==> src/rtl/wb_dma_pkg.sv <==
// Shared constants for the single-channel Wishbone DMA: register offsets,
// CTRL/STAT bit positions, master FSM encoding and the status word packer.
package wb_dma_pkg;

  localparam logic [1:0] REG_SRC  = 2'd0;
  localparam logic [1:0] REG_DST  = 2'd1;
  localparam logic [1:0] REG_LEN  = 2'd2;
  localparam logic [1:0] REG_CTRL = 2'd3;

  localparam int CTL_START   = 0;
  localparam int CTL_SRC_INC = 1;
  localparam int CTL_DST_INC = 2;
  localparam int CTL_IRQ_EN  = 3;
  localparam int CTL_ABORT   = 4;
  localparam int CTL_CLEAR   = 5;

  localparam int STA_BUSY    = 0;
  localparam int STA_DONE    = 1;
  localparam int STA_ERR     = 2;
  localparam int STA_IRQ_EN  = 3;
  localparam int STA_SRC_INC = 4;
  localparam int STA_DST_INC = 5;

  localparam logic [2:0] ST_IDLE    = 3'd0;
  localparam logic [2:0] ST_RD_REQ  = 3'd1;
  localparam logic [2:0] ST_RD_WAIT = 3'd2;
  localparam logic [2:0] ST_WR_REQ  = 3'd3;
  localparam logic [2:0] ST_WR_WAIT = 3'd4;
  localparam logic [2:0] ST_GAP     = 3'd5;

  localparam int DMA_WORD_BYTES = 4;

  function automatic logic [31:0] pack_stat(input logic busy, input logic done,
                                            input logic err, input logic irq_en,
                                            input logic src_inc, input logic dst_inc);
    logic [31:0] s;
    s              = '0;
    s[STA_BUSY]    = busy;
    s[STA_DONE]    = done;
    s[STA_ERR]     = err;
    s[STA_IRQ_EN]  = irq_en;
    s[STA_SRC_INC] = src_inc;
    s[STA_DST_INC] = dst_inc;
    return s;
  endfunction

endpackage

==> src/rtl/wb_dma_regs.sv <==
// Wishbone slave register file for the DMA: SRC/DST/LEN/CTRL decode,
// done/err status bits and the level interrupt.
module wb_dma_regs
  import wb_dma_pkg::*;
#(
  parameter int LEN_W = 16
) (
  input  logic             clk,
  input  logic             rst,
  input  logic [31:0]      wbs_adr,
  input  logic [31:0]      wbs_dat_i,
  output logic [31:0]      wbs_dat_o,
  input  logic [3:0]       wbs_sel,
  input  logic             wbs_cyc,
  input  logic             wbs_stb,
  input  logic             wbs_we,
  output logic             wbs_ack,
  input  logic             busy,
  input  logic             done_set,
  input  logic             err_set,
  output logic [31:0]      src,
  output logic [31:0]      dst,
  output logic [LEN_W-1:0] len,
  output logic             src_inc,
  output logic             dst_inc,
  output logic             start,
  output logic             abort,
  output logic             irq
);

  logic        acc, wr, ctrl_wr;
  logic [1:0]  sel;
  logic        done, err, irq_en;
  logic [31:0] rd_mux;
  logic        unused_bits;

  assign unused_bits = ^{wbs_adr[31:4], wbs_adr[1:0], wbs_sel};

  assign acc     = wbs_cyc & wbs_stb;
  assign wr      = acc & wbs_we;
  assign sel     = wbs_adr[3:2];
  assign ctrl_wr = wr && (sel == REG_CTRL);

  // Start is honoured only from idle; abort only while a transfer runs, so a
  // combined start+abort write from idle simply starts.
  assign start = ctrl_wr & wbs_dat_i[CTL_START] & ~busy;
  assign abort = ctrl_wr & wbs_dat_i[CTL_ABORT] & busy;
  assign irq   = done & irq_en;

  always_comb begin
    rd_mux = '0;
    case (sel)
      REG_SRC:  rd_mux = src;
      REG_DST:  rd_mux = dst;
      REG_LEN:  rd_mux = 32'(len);
      REG_CTRL: rd_mux = pack_stat(busy, done, err, irq_en, src_inc, dst_inc);
      default:  rd_mux = '0;
    endcase
  end

  always_ff @(posedge clk) begin
    if (rst) begin
      wbs_ack   <= 1'b0;
      wbs_dat_o <= '0;
      src       <= '0;
      dst       <= '0;
      len       <= '0;
      src_inc   <= 1'b0;
      dst_inc   <= 1'b0;
      irq_en    <= 1'b0;
      done      <= 1'b0;
      err       <= 1'b0;
    end else begin
      wbs_ack <= acc;
      if (acc) wbs_dat_o <= rd_mux;
      if (wr && !busy) begin
        case (sel)
          REG_SRC:  src <= {wbs_dat_i[31:2], 2'b00};
          REG_DST:  dst <= {wbs_dat_i[31:2], 2'b00};
          REG_LEN:  len <= wbs_dat_i[LEN_W-1:0];
          REG_CTRL: begin
            src_inc <= wbs_dat_i[CTL_SRC_INC];
            dst_inc <= wbs_dat_i[CTL_DST_INC];
          end
          default: ;
        endcase
      end
      if (ctrl_wr) irq_en <= wbs_dat_i[CTL_IRQ_EN];
      // Later assignments win: a hardware set beats a same-cycle software clear.
      if (ctrl_wr && wbs_dat_i[CTL_CLEAR]) begin
        done <= 1'b0;
        err  <= 1'b0;
      end
      if (start) begin
        done <= (len == '0);
        err  <= 1'b0;
      end
      if (done_set) done <= 1'b1;
      if (err_set)  err  <= 1'b1;
    end
  end

endmodule

==> src/rtl/wb_dma_ctrl.sv <==
// Single-channel Wishbone DMA: register port plus a pipelined master that
// copies one word per read/write pair, releasing the bus for a cycle between words.
module wb_dma_ctrl
  import wb_dma_pkg::*;
#(
  parameter int LEN_W      = 16,
  parameter int RD_TIMEOUT = 255
) (
  input  logic        clk,
  input  logic        rst,
  input  logic [31:0] wbs_adr,
  input  logic [31:0] wbs_dat_i,
  output logic [31:0] wbs_dat_o,
  input  logic [3:0]  wbs_sel,
  input  logic        wbs_cyc,
  input  logic        wbs_stb,
  input  logic        wbs_we,
  output logic        wbs_ack,
  output logic        wbs_stall,
  output logic [31:0] wbm_adr,
  output logic [31:0] wbm_dat_o,
  input  logic [31:0] wbm_dat_i,
  output logic [3:0]  wbm_sel,
  output logic        wbm_cyc,
  output logic        wbm_stb,
  output logic        wbm_we,
  input  logic        wbm_ack,
  input  logic        wbm_stall,
  output logic        irq
);

  localparam int TMO_W = (RD_TIMEOUT > 1) ? $clog2(RD_TIMEOUT) : 1;
  localparam logic [TMO_W-1:0] TMO_LAST = TMO_W'((RD_TIMEOUT > 0) ? RD_TIMEOUT - 1 : 0);
  localparam bit TMO_EN = (RD_TIMEOUT != 0);

  logic [2:0]       state, state_nxt;
  logic [31:0]      cur_src, cur_dst, dbuf;
  logic [LEN_W-1:0] cnt;
  logic [TMO_W-1:0] tmo;
  logic             abort_pend, tmo_hit, done_set, err_set, busy;
  logic [31:0]      src, dst;
  logic [LEN_W-1:0] len;
  logic             src_inc, dst_inc, start, abort;

  wb_dma_regs #(.LEN_W(LEN_W)) u_regs (
    .clk      (clk),
    .rst      (rst),
    .wbs_adr  (wbs_adr),
    .wbs_dat_i(wbs_dat_i),
    .wbs_dat_o(wbs_dat_o),
    .wbs_sel  (wbs_sel),
    .wbs_cyc  (wbs_cyc),
    .wbs_stb  (wbs_stb),
    .wbs_we   (wbs_we),
    .wbs_ack  (wbs_ack),
    .busy     (busy),
    .done_set (done_set),
    .err_set  (err_set),
    .src      (src),
    .dst      (dst),
    .len      (len),
    .src_inc  (src_inc),
    .dst_inc  (dst_inc),
    .start    (start),
    .abort    (abort),
    .irq      (irq)
  );

  assign busy    = (state != ST_IDLE);
  assign tmo_hit = TMO_EN && (tmo == TMO_LAST);

  // Handshake: a request is accepted on a cycle with stb=1 and stall=0; stb
  // drops the next cycle and exactly one ack is then awaited with cyc held.
  always_comb begin
    state_nxt = state;
    done_set  = 1'b0;
    err_set   = 1'b0;
    case (state)
      ST_IDLE:    if (start && len != '0) state_nxt = ST_RD_REQ;
      ST_RD_REQ:  if (!wbm_stall) state_nxt = ST_RD_WAIT;
      ST_RD_WAIT: begin
        if (wbm_ack) state_nxt = ST_WR_REQ;
        else if (tmo_hit) begin
          state_nxt = ST_IDLE;
          err_set   = 1'b1;
        end
      end
      ST_WR_REQ:  if (!wbm_stall) state_nxt = ST_WR_WAIT;
      ST_WR_WAIT: begin
        if (wbm_ack) state_nxt = ST_GAP;
        else if (tmo_hit) begin
          state_nxt = ST_IDLE;
          err_set   = 1'b1;
        end
      end
      ST_GAP: begin
        if (cnt == '0) begin
          state_nxt = ST_IDLE;
          done_set  = 1'b1;
        end else if (abort_pend || abort) begin
          state_nxt = ST_IDLE;
        end else begin
          state_nxt = ST_RD_REQ;
        end
      end
      default:    state_nxt = ST_IDLE;
    endcase
  end

  always_ff @(posedge clk) begin
    if (rst) begin
      state      <= ST_IDLE;
      cur_src    <= '0;
      cur_dst    <= '0;
      cnt        <= '0;
      dbuf       <= '0;
      tmo        <= '0;
      abort_pend <= 1'b0;
    end else begin
      state      <= state_nxt;
      abort_pend <= (abort_pend | abort) & (state_nxt != ST_IDLE);
      case (state)
        ST_IDLE: begin
          if (start) begin
            cur_src <= src;
            cur_dst <= dst;
            cnt     <= len;
          end
        end
        ST_RD_REQ, ST_WR_REQ: tmo <= '0;
        ST_RD_WAIT: begin
          tmo <= tmo + 1'b1;
          if (wbm_ack) dbuf <= wbm_dat_i;
        end
        ST_WR_WAIT: begin
          tmo <= tmo + 1'b1;
          if (wbm_ack) begin
            cnt <= cnt - 1'b1;
            if (src_inc) cur_src <= cur_src + 32'(DMA_WORD_BYTES);
            if (dst_inc) cur_dst <= cur_dst + 32'(DMA_WORD_BYTES);
          end
        end
        default: ;
      endcase
    end
  end

  assign wbs_stall = 1'b0;
  assign wbm_sel   = 4'hF;
  assign wbm_cyc   = (state == ST_RD_REQ) || (state == ST_RD_WAIT) ||
                     (state == ST_WR_REQ) || (state == ST_WR_WAIT);
  assign wbm_stb   = (state == ST_RD_REQ) || (state == ST_WR_REQ);
  assign wbm_we    = (state == ST_WR_REQ);
  assign wbm_dat_o = dbuf;
  assign wbm_adr   = ((state == ST_WR_REQ) || (state == ST_WR_WAIT)) ? cur_dst :
                     ((state == ST_RD_REQ) || (state == ST_RD_WAIT)) ? cur_src : '0;

endmodule
==> config.mk <==
export PLATFORM = asap7
export DESIGN_NAME = wb_dma_ctrl
export DESIGN_NICKNAME = d
export VERILOG_FILES = /design/src/rtl/wb_dma_pkg.sv /design/src/rtl/wb_dma_regs.sv /design/src/rtl/wb_dma_ctrl.sv
export SDC_FILE = /design/constraint.sdc
export NUM_CORES = 1
export LEC_CHECK = 0
export ABC_AREA = 1
export BUFFER_PORTS_ARGS = -buffer_cell BUFx2_ASAP7_75t_R
export CAP_MARGIN = 20
export CORE_MARGIN = 1.2
export CORE_UTILIZATION = 35
export CORNER = WC
export DETAILED_ROUTE_END_ITERATION = 12
export GPL_TIMING_DRIVEN = 0
export SYNTH_ARGS = -nofsm -noshare
export SYNTH_HDL_FRONTEND = slang
export SYNTH_SLANG_ARGS = --single-unit
export TNS_END_PERCENT = 20
==> constraint.sdc <==
# times in ps, capacitances in fF
create_clock -name clk -period 460 [get_ports clk]
set_input_delay 92 -clock clk [delete_from_list [all_inputs] [get_ports clk]]
set_output_delay 92 -clock clk [all_outputs]
set_load 3 [all_outputs]
==> results of run 1 <==
[metal layers]
| metal | routed length (um) | vias to the layer above | global-route usage, % | part of all wire [%] |
|---|---|---|---|---|
| M7 | 0 | - | 0 | 0 |
| M6 | 0 | 0 | 0 | 0 |
| M5 | 106 | 0 | 1.32 | 1.8 |
| M4 | 679 | 93 | 3.90 | 12 |
| M3 | 2600 | 947 | 18.3 | 45 |
| M2 | 2370 | 8604 | 23.4 | 41 |
| M1 | - | 6029 | - | - |
[critical path, stage by stage, from the launching register on]
cell,delay [ps]
DFFHQNx1,85
BUFx3,40
AND3x4,43
INVx2,12
OA21x2,51
INVx4,28
BUFx6f,35
AO22x2,44
BUFx6f,29
[logic make-up (layout without fill, tap and decap cells)]
kind of cell / after synthesis / count (layout) / share of synthesized area [%]
compound gates: 513 / 513 / 28.8
buf+inv: 509 / 741 / 14.5
simple gates: 460 / 460 / 21.5
flops: 234 / 234 / 33.7
xor+xnor: 19 / 19 / 1.50
other cells: 2 / 7 / 0.0432
[layout make-up]
| cell class | instances | area, um^2 |
|---|---|---|
| Multi-Input combinational cell | 992 | 106 |
| Tap cell | 176 | 5.13 |
| Clock buffer | 24 | 6.07 |
| Clock inverter | 2 | 0.175 |
| Tie cell | 7 | 0.306 |
| Timing Repair Buffer | 204 | 17.2 |
| Fill cell | 2878 | 334 |
| Buffer | 230 | 20.0 |
| Inverter | 279 | 12.4 |
| Sequential cell | 234 | 68.2 |
| Timing Repair inverter | 2 | 0.117 |
[placed cells by master, fill, tap and decap left out, types with 20 or more instances in the layout]
| cell | count |
|---|---|
| OAI21x1 | 61 |
| AO22x2 | 20 |
| AND2x2 | 41 |
| BUFx2 | 338 |
| INVx1 | 271 |
| OA21x2 | 72 |
| AND3x1 | 45 |
| OA211x2 | 122 |
| BUFx3 | 36 |
| BUFx6f | 50 |
| DFFHQNx1 | 234 |
| NAND2x1 | 184 |
| AOI21x1 | 84 |
| NOR2x1 | 104 |
| AO21x1 | 89 |
| AO22x1 | 30 |
[power groups by stage]
stage,logic (W),clock network [W],registers [W]
finish,0.0000975,0.000390,0.000493
global route,0.000102,0.000406,0.000493
CTS,0.0000973,0.000394,0.000493
detailed placement,0.0000942,0,0.000508
global placement,0.0000939,0,0.000508
floorplan,0.0000674,0,0.000507
[flip-flops by register name, indices dropped and copies added (netlist names), 3 cells and up]
signal and flops:
u_regs.len 16, tmo 8, u_regs.dst 30, u_regs.wbs_dat_o 32, u_regs.src 30, wbm_dat_o 32, cnt 16, cur_src 30
cur_dst 30, state 3
[repair_timing]
item / in CTS / in global routing
hold buffers: 2 / 0
resized for setup: 172 / 22
endpoints found under the setup margin: 183 / 185
pin swaps: 8 / 5
setup buffers: 24 / 3
cloned: 4 / 3
endpoints found under the hold margin: 1 / 0
[worst max path at each step]
| stage | from | to | slack, ps | cells past startpoint |
|---|---|---|---|---|
| 6_report | state[2] | wbm_adr[26] | -125 | 8 |
| 5_1_grt | state[2] | wbm_adr[26] | -142 | 8 |
| 4_1_cts | state[2] | wbm_adr[26] | -131 | 8 |
| 3_5_place_dp | wbs_cyc | cur_dst[2] | -106 | 10 |
| 3_3_place_gp | wbs_cyc | cur_dst[2] | -106 | 10 |
| 2_1_floorplan | state[2] | wbm_adr[11] | -2 | 7 |
[stage by stage]
step	utilization (%)	total power (W)	setup slack, ps	area, um^2	TNS [ps]
finish	41.4	0.000980	-125	236	-8442
floorplan	-	0.000574	-2.19	203	-44.3
global route	41.4	0.00100	-142	236	-10564
global placement	38.8	0.000602	-106	221	-10131
detailed placement	38.8	0.000602	-106	221	-10230
CTS	41.2	0.000984	-131	235	-6515
==> impl_metrics.csv, run 1 <==
group,metric,value,unit
synth,synth.ff_latch_count,234,
clocking,clk_latency,121,ps
routing,dr_total_vias,15700,
synth,netlist.area_leader.share,33.7,%
synth,yosysMostFrequentCell,"INVx1",
run,drv_cap,0,
pwr,powerDensity,4150,nW/um^2
clocking,cts_tree,"done",
synth,mappedNetlistArea,203,um^2
pwr,p_int,0.000743,W
critical_path,r2r-end,"cur_src[19]",
hold_path,holdCritPathClass,"in2reg",
timing,finalWorstSetupSlack,-125,ps
clocking,cts_num_sinks,234,
layout,syn2layout_area_growth,16.5,%
place,dp_hpwl,4480,um
status,outcome,"finished with violations",
grt,gr-total-overflow,0,
die,initial_core_util,35.6,%
hold_path,hold_path_startpoint,"wbs_dat_i[1]",
synth,async_reset_ff_share,0,%
layout,final_nets,2073,
timing,slew_headroom,53.7,%
pwr,pwr-share-seq,50.3,%
pwr,comb_power_share,9.9,%
timing,fin_crit,585,ps
routing,wl_per_cell,2.68,um
critical_path,r2r_slack,-76,ps
critical_path,path_max_fanout,6,
clocking,cts_buffers,16,
layout,drive_above_1_share,39.2,%
synth,netlist_instances,1737,
grt,grt_max_degree,22,
routing,drtIter0Drc,282,
routing,ant_nets,0,
grt,grt_pass1_wl,8380,um
die,coreArea,570,um^2
grt,track_usage,9.62,%
pwr,power_switching_share,23.8,%
clocking,root_buffer,"BUFx8",
hold_path,holdPathEnd,"u_regs.src_inc",
synth,avgSynthCellArea,0.117,um^2
clocking,clk_pin_slew,21,ps
pwr,clkPwrFrac,39.8,%
routing,vias_per_cell,7.29,
synth,synth_top_cell_by_area,"DFFHQNx1",
timing,hold_violations,0,
timing,fin_skew,10.6,ps
timing,setup_viol,159,
timing,fmax,1710,MHz
pwr,ir_drop,2330,uV
hold_path,hold_path_depth,2,
routing,dr.pass1.iters,4,
place,portBuffers,170,
die,die_y,26.5,um
pwr,leakage,3580,nW
critical_path,worstSetupPathType,"reg2out",
layout,num_antenna_cells,0,
routing,drt_wl_total,5760,um
die,die_x,26.5,um
place,placedCellCount,2088,
synth,synthFlopType,"DFFHQNx1",
critical_path,endpoint_kind,"output port",
timing,post-route-period-util,127,%
clocking,h-tree-depth,1,
timing,final_max_slew_viol_count,0,
synth,synth.yosys.seq_area_share,33.7,%
critical_path,worstPathRequired,368,ps
die,die-area,700,um^2
critical_path,rr_startpoint,"state[1]",
timing,tightest_slew,148,ps
place,place.gp.congestion,0.576,
grt,grt_pass1_vias,14000,
synth,synth.distinct_cells,38,
critical_path,worst-endpoint-arrival,493,ps
layout,final_cell_count_no_fill,2150,
die,row_count,88,
synth,synth_common_cells,"INVx1 (276), DFFHQNx1 (234), BUFx2 (218), NAND2x1 (187), OA211x2 (122)",
timing,whs,14.4,ps
clocking,clk_path_buf_depth,3,
pwr,power.switching,0.000233,W
synth,yosys-top-cells-area,"DFFHQNx1 (34%), NAND2x1 (8.1%), BUFx2 (7.8%), OA211x2 (7.0%), INVx1 (6.0%)",
critical_path,r2r_cells,11,
die,pin_count,213,
synth,ys_warn_count,1,
routing,drc,0,
status,violations,"setup timing",
timing,rsz0062_at_grt,"yes",
critical_path,startpoint_type,"register",
Note: power is estimated with default switching activity, not from simulation.
==> run 2, diff against run 1 <==
==> constraint.sdc (replaced) <==
# times in ps, capacitances in fF
create_clock -name clk -period 660 [get_ports clk]
set_input_delay 132 -clock clk [delete_from_list [all_inputs] [get_ports clk]]
set_output_delay 132 -clock clk [all_outputs]
set_load 3 [all_outputs]
==> run 2 against run 1 <==
Compared with the run above: critical endpoint is now wbm_adr[23]; register-to-register slack better by 170 ps; sequential power fell by 30%; highest routed layer is now M6; the run now ends clean; via count is 0.48% higher; largest power group unchanged; worst setup slack gained 140 ps; utilization shrank 1.1 points; sequential share of layout area rose by 0.82 points; worst hold slack better by 24 ps.
==> impl_metrics.csv, run 2 (same netlist as run 1, synthesis figures left out) <==
group,metric,value,unit
run,drv_cap,0,
clocking,cts_buffers,16,
layout,final_util,40.3,%
critical_path,crit_buf_inv,5,
die,die_y,26.5,um
timing,setup-tns-final,0,ps
timing,fin_skew,13.1,ps
clocking,clk_path_buf_depth,3,
clocking,clk_latency,124,ps
layout,mostFrequentLayoutCell,"BUFx2",
critical_path,critPathTopFamily,"buffers and inverters",
timing,hold_violations,0,
clocking,clk_pin_slew,25,ps
grt,grt_pass1_vias,14000,
timing,tightest_slew,141,ps
routing,wl_m4,644,um
die,initial_core_util,35.6,%
layout,nFillCells,2865,
routing,m3WireLength,2640,um
critical_path,path_max_fanout,10,
grt,grt_max_degree,23,
die,coreArea,570,um^2
critical_path,worstSetupPathType,"reg2out",
layout,num_antenna_cells,0,
pwr,ir_drop,1670,uV
clocking,root_buffer,"BUFx8",
routing,drt_wl_total,5750,um
die,die_x,26.5,um
critical_path,worst-endpoint-arrival,510,ps
hold_path,holdCritPathClass,"in2reg",
pwr,leakage,3260,nW
timing,slew_headroom,55.9,%
layout,final_cell_mix,"BUFx2 (396), INVx1 (274), DFFHQNx1 (234)",
die,pin_count,213,
layout,final_cell_count_no_fill,2131,
timing,setup_viol,0,
critical_path,max_stage_delay,93,ps
critical_path,endpoint_kind,"output port",
routing,dr.pass1.iters,4,
critical_path,cpMaxStageDelayCell,"DFFHQNx1",
grt,gr-total-overflow,0,
layout,drive_above_1_share,36.9,%
layout,seqCellArea,68.2,um^2
clocking,cts_num_sinks,234,
clocking,cts_tree,"done",
timing,fmax,1560,MHz
critical_path,startpoint_type,"register",
timing,fin_crit,642,ps
timing,finalWorstSetupSlack,18.4,ps
die,die-area,700,um^2
die,row_count,88,
timing,post-route-period-util,97.2,%
timing,rsz0062_at_grt,"yes",
routing,m2Wirelength,2340,um
timing,final_max_slew_viol_count,0,
layout,syn2layout_area_growth,13.2,%
grt,track_usage,9.57,%
routing,ant_nets,0,
grt,grt_pass1_wl,8370,um
layout,multi_input_area,105,um^2
pwr,power.total,0.000717,W
routing,wl_per_cell,2.70,um
pwr,powerDensity,3130,nW/um^2
routing,vias_per_cell,7.39,
place,portBuffers,170,
clocking,cts_hold_buf,0,
place,place_ws,-13.6,ps
layout,final_nets,2052,
routing,drc,0,
place,place.gp.congestion,0.576,
routing,dr_total_vias,15700,
routing,drtIter0Drc,355,
status,outcome,"complete, no violations",
place,placedCellCount,2088,
place,dp_hpwl,4500,um
critical_path,path_cells,"BUFx3 -> AND3x2 -> INVx1 -> OA21x2 -> INVx4 -> BUFx6f -> AO22x1 -> BUFx2",
critical_path,worstPathRequired,528,ps
clocking,h-tree-depth,1,
run 2: changes by cell type in the layout (fill, tap and decap cells not counted), moves of 6 or more:
cell	before	now
BUFx6f	50	6
BUFx12f	6	0
AO22x1	30	49
BUFx4f	10	2
BUFx2	338	396
AO22x2	20	1
BUFx3	36	13
run 2: worst paths after layout:
path	startpoint	endpoint	slack, ps	cells after the start
setup / recovery	state[2]	wbm_adr[23]	18	8
hold / removal	wbs_stb	u_regs.wbs_ack	38	2
setup reg to reg	state[0]	cur_dst[21]	99	10
hold reg to reg	u_regs.irq_en	u_regs.irq_en	86	1
run 2: worst reg2reg max path, delay by kind of cell, from the launching register on:
kind / cells / stage delay [ps]
AND/OR/NAND/NOR: 5 / 206
flip-flops: 1 / 88
AO/OA/AOI/OAI: 2 / 78
buffers and inverters: 3 / 159
run 2: where the power goes:
| group | switching (W) | leakage [nW] | total (W) | internal (W) |
|---|---|---|---|---|
| logic | 0.0000367 | 2510 | 0.0000670 | 0.0000278 |
| registers | 0.00000318 | 597 | 0.000343 | 0.000339 |
| clock network | 0.000127 | 157 | 0.000307 | 0.000180 |
| total | 0.000167 | 3260 | 0.000717 | 0.000547 |
run 2: final cells by class:
class                           instances  area share, %
Multi-Input combinational cell        992           45.8
Tap cell                              176           2.24
Sequential cell                       234           29.7
Clock buffer                           25           3.09
Buffer                                230           7.57
Clock inverter                          3          0.108
Tie cell                                7          0.133
Timing Repair Buffer                  185           5.93
Inverter                              279           5.38
run 2: layer usage:
metal  vias to the layer above  GRT usage [%]  part of all wire (%)
M7                           -         0.0319                     0
M6                           0          0.106                  0.12
M3                         961           18.7                    46
M1                        5989              -                     -
M2                        8688           23.1                    41
M5                           2           1.40                   2.0
M4                         109           3.33                    11
run 2: per-stage QoR:
stage / instance area (um^2) / hold WS [ps]
3_3_place_gp: 220 / 84.4
5_1_grt: 230 / 32.7
6_report: 230 / 38.0
2_1_floorplan: 203 / 81.8
4_1_cts: 229 / 33.2
3_5_place_dp: 220 / 84.8
run 2: timing repair:
item | in CTS | in global routing
pin swaps | 1 | 1
resized for setup | 14 | 12
endpoints found under the hold margin | 0 | 0
setup buffers | 8 | 7
setup endpoints to repair | 30 | 20
==> run 3, diff against run 2 <==
--- a/config.mk
+++ b/config.mk
@@ -9,7 +9,7 @@
 export BUFFER_PORTS_ARGS = -buffer_cell BUFx2_ASAP7_75t_R
 export CAP_MARGIN = 20
 export CORE_MARGIN = 1.2
-export CORE_UTILIZATION = 35
+export CORE_UTILIZATION = 40
 export CORNER = WC
 export DETAILED_ROUTE_END_ITERATION = 12
 export GPL_TIMING_DRIVEN = 0
==> constraint.sdc (replaced) <==
# times in ps, capacitances in fF
create_clock -name clk -period 603 [get_ports clk]
set_input_delay 120.6 -clock clk [delete_from_list [all_inputs] [get_ports clk]]
set_output_delay 120.6 -clock clk [all_outputs]
set_load 3 [all_outputs]
==> run 3 against run 2 <==
Compared with the run above: highest routed layer is now M5; global-route usage increased by 1.3 points; clock-buffer cell count increased by 2; largest cell class unchanged; the run now ends with setup timing unresolved; final cell count decreased by 0.66%; worst hold slack got worse by 12 ps; cell area increased by 0.48%; combinational power increased by 9.6%; sequential cell count unchanged; utilization increased by 6.1 points.
==> impl_metrics.csv, run 3 (same netlist as run 1, synthesis figures left out) <==
group,metric,value,unit
status,outcome,"finished with violations",
status,violations,"setup timing",
clocking,cts_buffers,16,
critical_path,endpoint_kind,"output port",
clocking,cts_tree,"done",
timing,post-route-period-util,105,%
clocking,cts_num_sinks,234,
routing,ant_nets,0,
critical_path,path_cells,"BUFx3 -> AND3x4 -> INVx2 -> OA21x2 -> INVx4 -> BUFx6f -> AO22x2 -> BUFx6f",
run,drv_cap,0,
critical_path,worstPathRequired,482,ps
grt,grt_max_degree,22,
timing,rsz0062_at_grt,"yes",
critical_path,worst-endpoint-arrival,510,ps
pwr,leakage,3370,nW
timing,slew_headroom,55.3,%
critical_path,startpoint_type,"register",
clocking,cts_hold_buf,0,
layout,fin_area,231,um^2
hold_path,holdCritPathClass,"in2reg",
layout,final_cell_mix,"BUFx2 (365), INVx1 (272), DFFHQNx1 (234)",
pwr,ir_drop,2070,uV
timing,hold_violations,0,
grt,grt_pass1_vias,14100,
critical_path,worstSetupPathType,"reg2out",
timing,tightest_slew,143,ps
clocking,root_buffer,"BUFx8",
die,initial_core_util,40.8,%
layout,nFillCells,2647,
grt,track_usage,10.9,%
layout,seqCellArea,68.2,um^2
critical_path,max_stage_delay,93,ps
critical_path,cpMaxStageDelayCell,"DFFHQNx1",
die,die-area,621,um^2
routing,drtIter0Drc,372,
layout,num_antenna_cells,0,
die,pin_count,213,
clocking,h-tree-depth,1,
die,coreArea,497,um^2
timing,finalWorstSetupSlack,-27.8,ps
pwr,powerDensity,3320,nW/um^2
layout,mostFrequentLayoutCell,"BUFx2",
routing,drc,0,
die,die_x,24.9,um
timing,fin_skew,12.8,ps
timing,final_max_slew_viol_count,0,
clocking,clk_path_buf_depth,3,
place,dp_hpwl,4430,um
critical_path,path_max_fanout,6,
timing,fmax,1590,MHz
layout,drive_above_1_share,37.9,%
layout,multi_input_area,106,um^2
grt,grt_pass1_wl,8370,um
clocking,clk_latency,124,ps
place,place.gp.congestion,0.575,
routing,wl_per_cell,2.71,um
die,die_y,24.9,um
place,portBuffers,170,
grt,gr-total-overflow,0,
routing,dr.pass1.iters,4,
critical_path,crit_buf_inv,5,
die,row_count,82,
clocking,clk_pin_slew,26,ps
timing,setup_viol,28,
layout,final_util,46.4,%
place,placed_cell_area,220,um^2
timing,fin_crit,631,ps
routing,dr_total_vias,15700,
routing,vias_per_cell,7.41,
critical_path,cp_common_cell,"BUFx6f",
critical_path,critPathTopFamily,"buffers and inverters",
layout,syn2layout_area_growth,13.8,%
layout,final_nets,2051,
routing,drt_wl_total,5730,um
run 3: cell types whose count changed in the layout (fill, tap and decap cells not counted), moves of 2 or more:
cell    change
BUFx2      -31
BUFx6f     +22
AO22x1     -19
AO22x2     +19
BUFx3       +7
BUFx4f      +3
INVx2       +3
BUFx24      -2
INVx1       -2
INVx3       -2
run 3: worst paths after layout:
kind                       from        endpoint  slack, ps  depth (start not counted)
setup / recovery       state[2]     wbm_adr[27]        -28                          8
hold / removal          wbs_cyc  u_regs.wbs_ack         26                          2
setup reg to reg       state[1]     cur_dst[30]         29                         10
hold reg to reg   u_regs.irq_en   u_regs.irq_en         87                          1
run 3: repair_timing:
action,in CTS,in global routing
endpoints found under the setup margin,30,30
setup buffers,11,0
gates cloned,3,0
resized for setup,88,14
pin swaps,6,1
run 3: report_power, final:
part           leakage [nW]  total (W)  internal, W  switching (W)
registers               597   0.000376     0.000372     0.00000345
clock network           143   0.000317     0.000181       0.000135
logic                  2630  0.0000734    0.0000305      0.0000403
run 3: stage by stage:
| stage | std cells | hold WS (ps) | setup WS, ps | total power [W] | setup TNS (ps) |
|---|---|---|---|---|---|
| 2_1_floorplan | 1742 | 81.8 | 61.9 | 0.000439 | 0 |
| 3_3_place_gp | 2076 | 85.0 | -56.5 | 0.000460 | -976 |
| 3_5_place_dp | 2076 | 85.9 | -64.7 | 0.000460 | -1203 |
| 4_1_cts | 2117 | 22.2 | -19.7 | 0.000767 | -412 |
| 5_1_grt | 2117 | 21.4 | -38.0 | 0.000782 | -939 |
| 6_report | 2117 | 25.8 | -27.8 | 0.000766 | -509 |
run 3: final cells by class:
class                           count  share of cell area [%]
Tap cell                          164                    2.07
Buffer                            230                    7.53
Clock buffer                       27                    2.93
Timing Repair inverter              1                  0.0253
Timing Repair Buffer              183                    6.57
Multi-Input combinational cell    992                    45.8
Inverter                          279                    5.37
Sequential cell                   234                    29.6
Tie cell                            7                   0.133
run 3: layer usage:
metal | share of wire [%] | up-vias | track usage, % | wire (um)
M1 | - | 5986 | - | -
M2 | 40 | 8626 | 26.4 | 2320
M3 | 46 | 954 | 21.4 | 2630
M4 | 12 | 115 | 3.96 | 671
M5 | 1.9 | 0 | 1.50 | 106
M6 | 0 | 0 | 0 | 0
M7 | 0 | - | 0 | 0
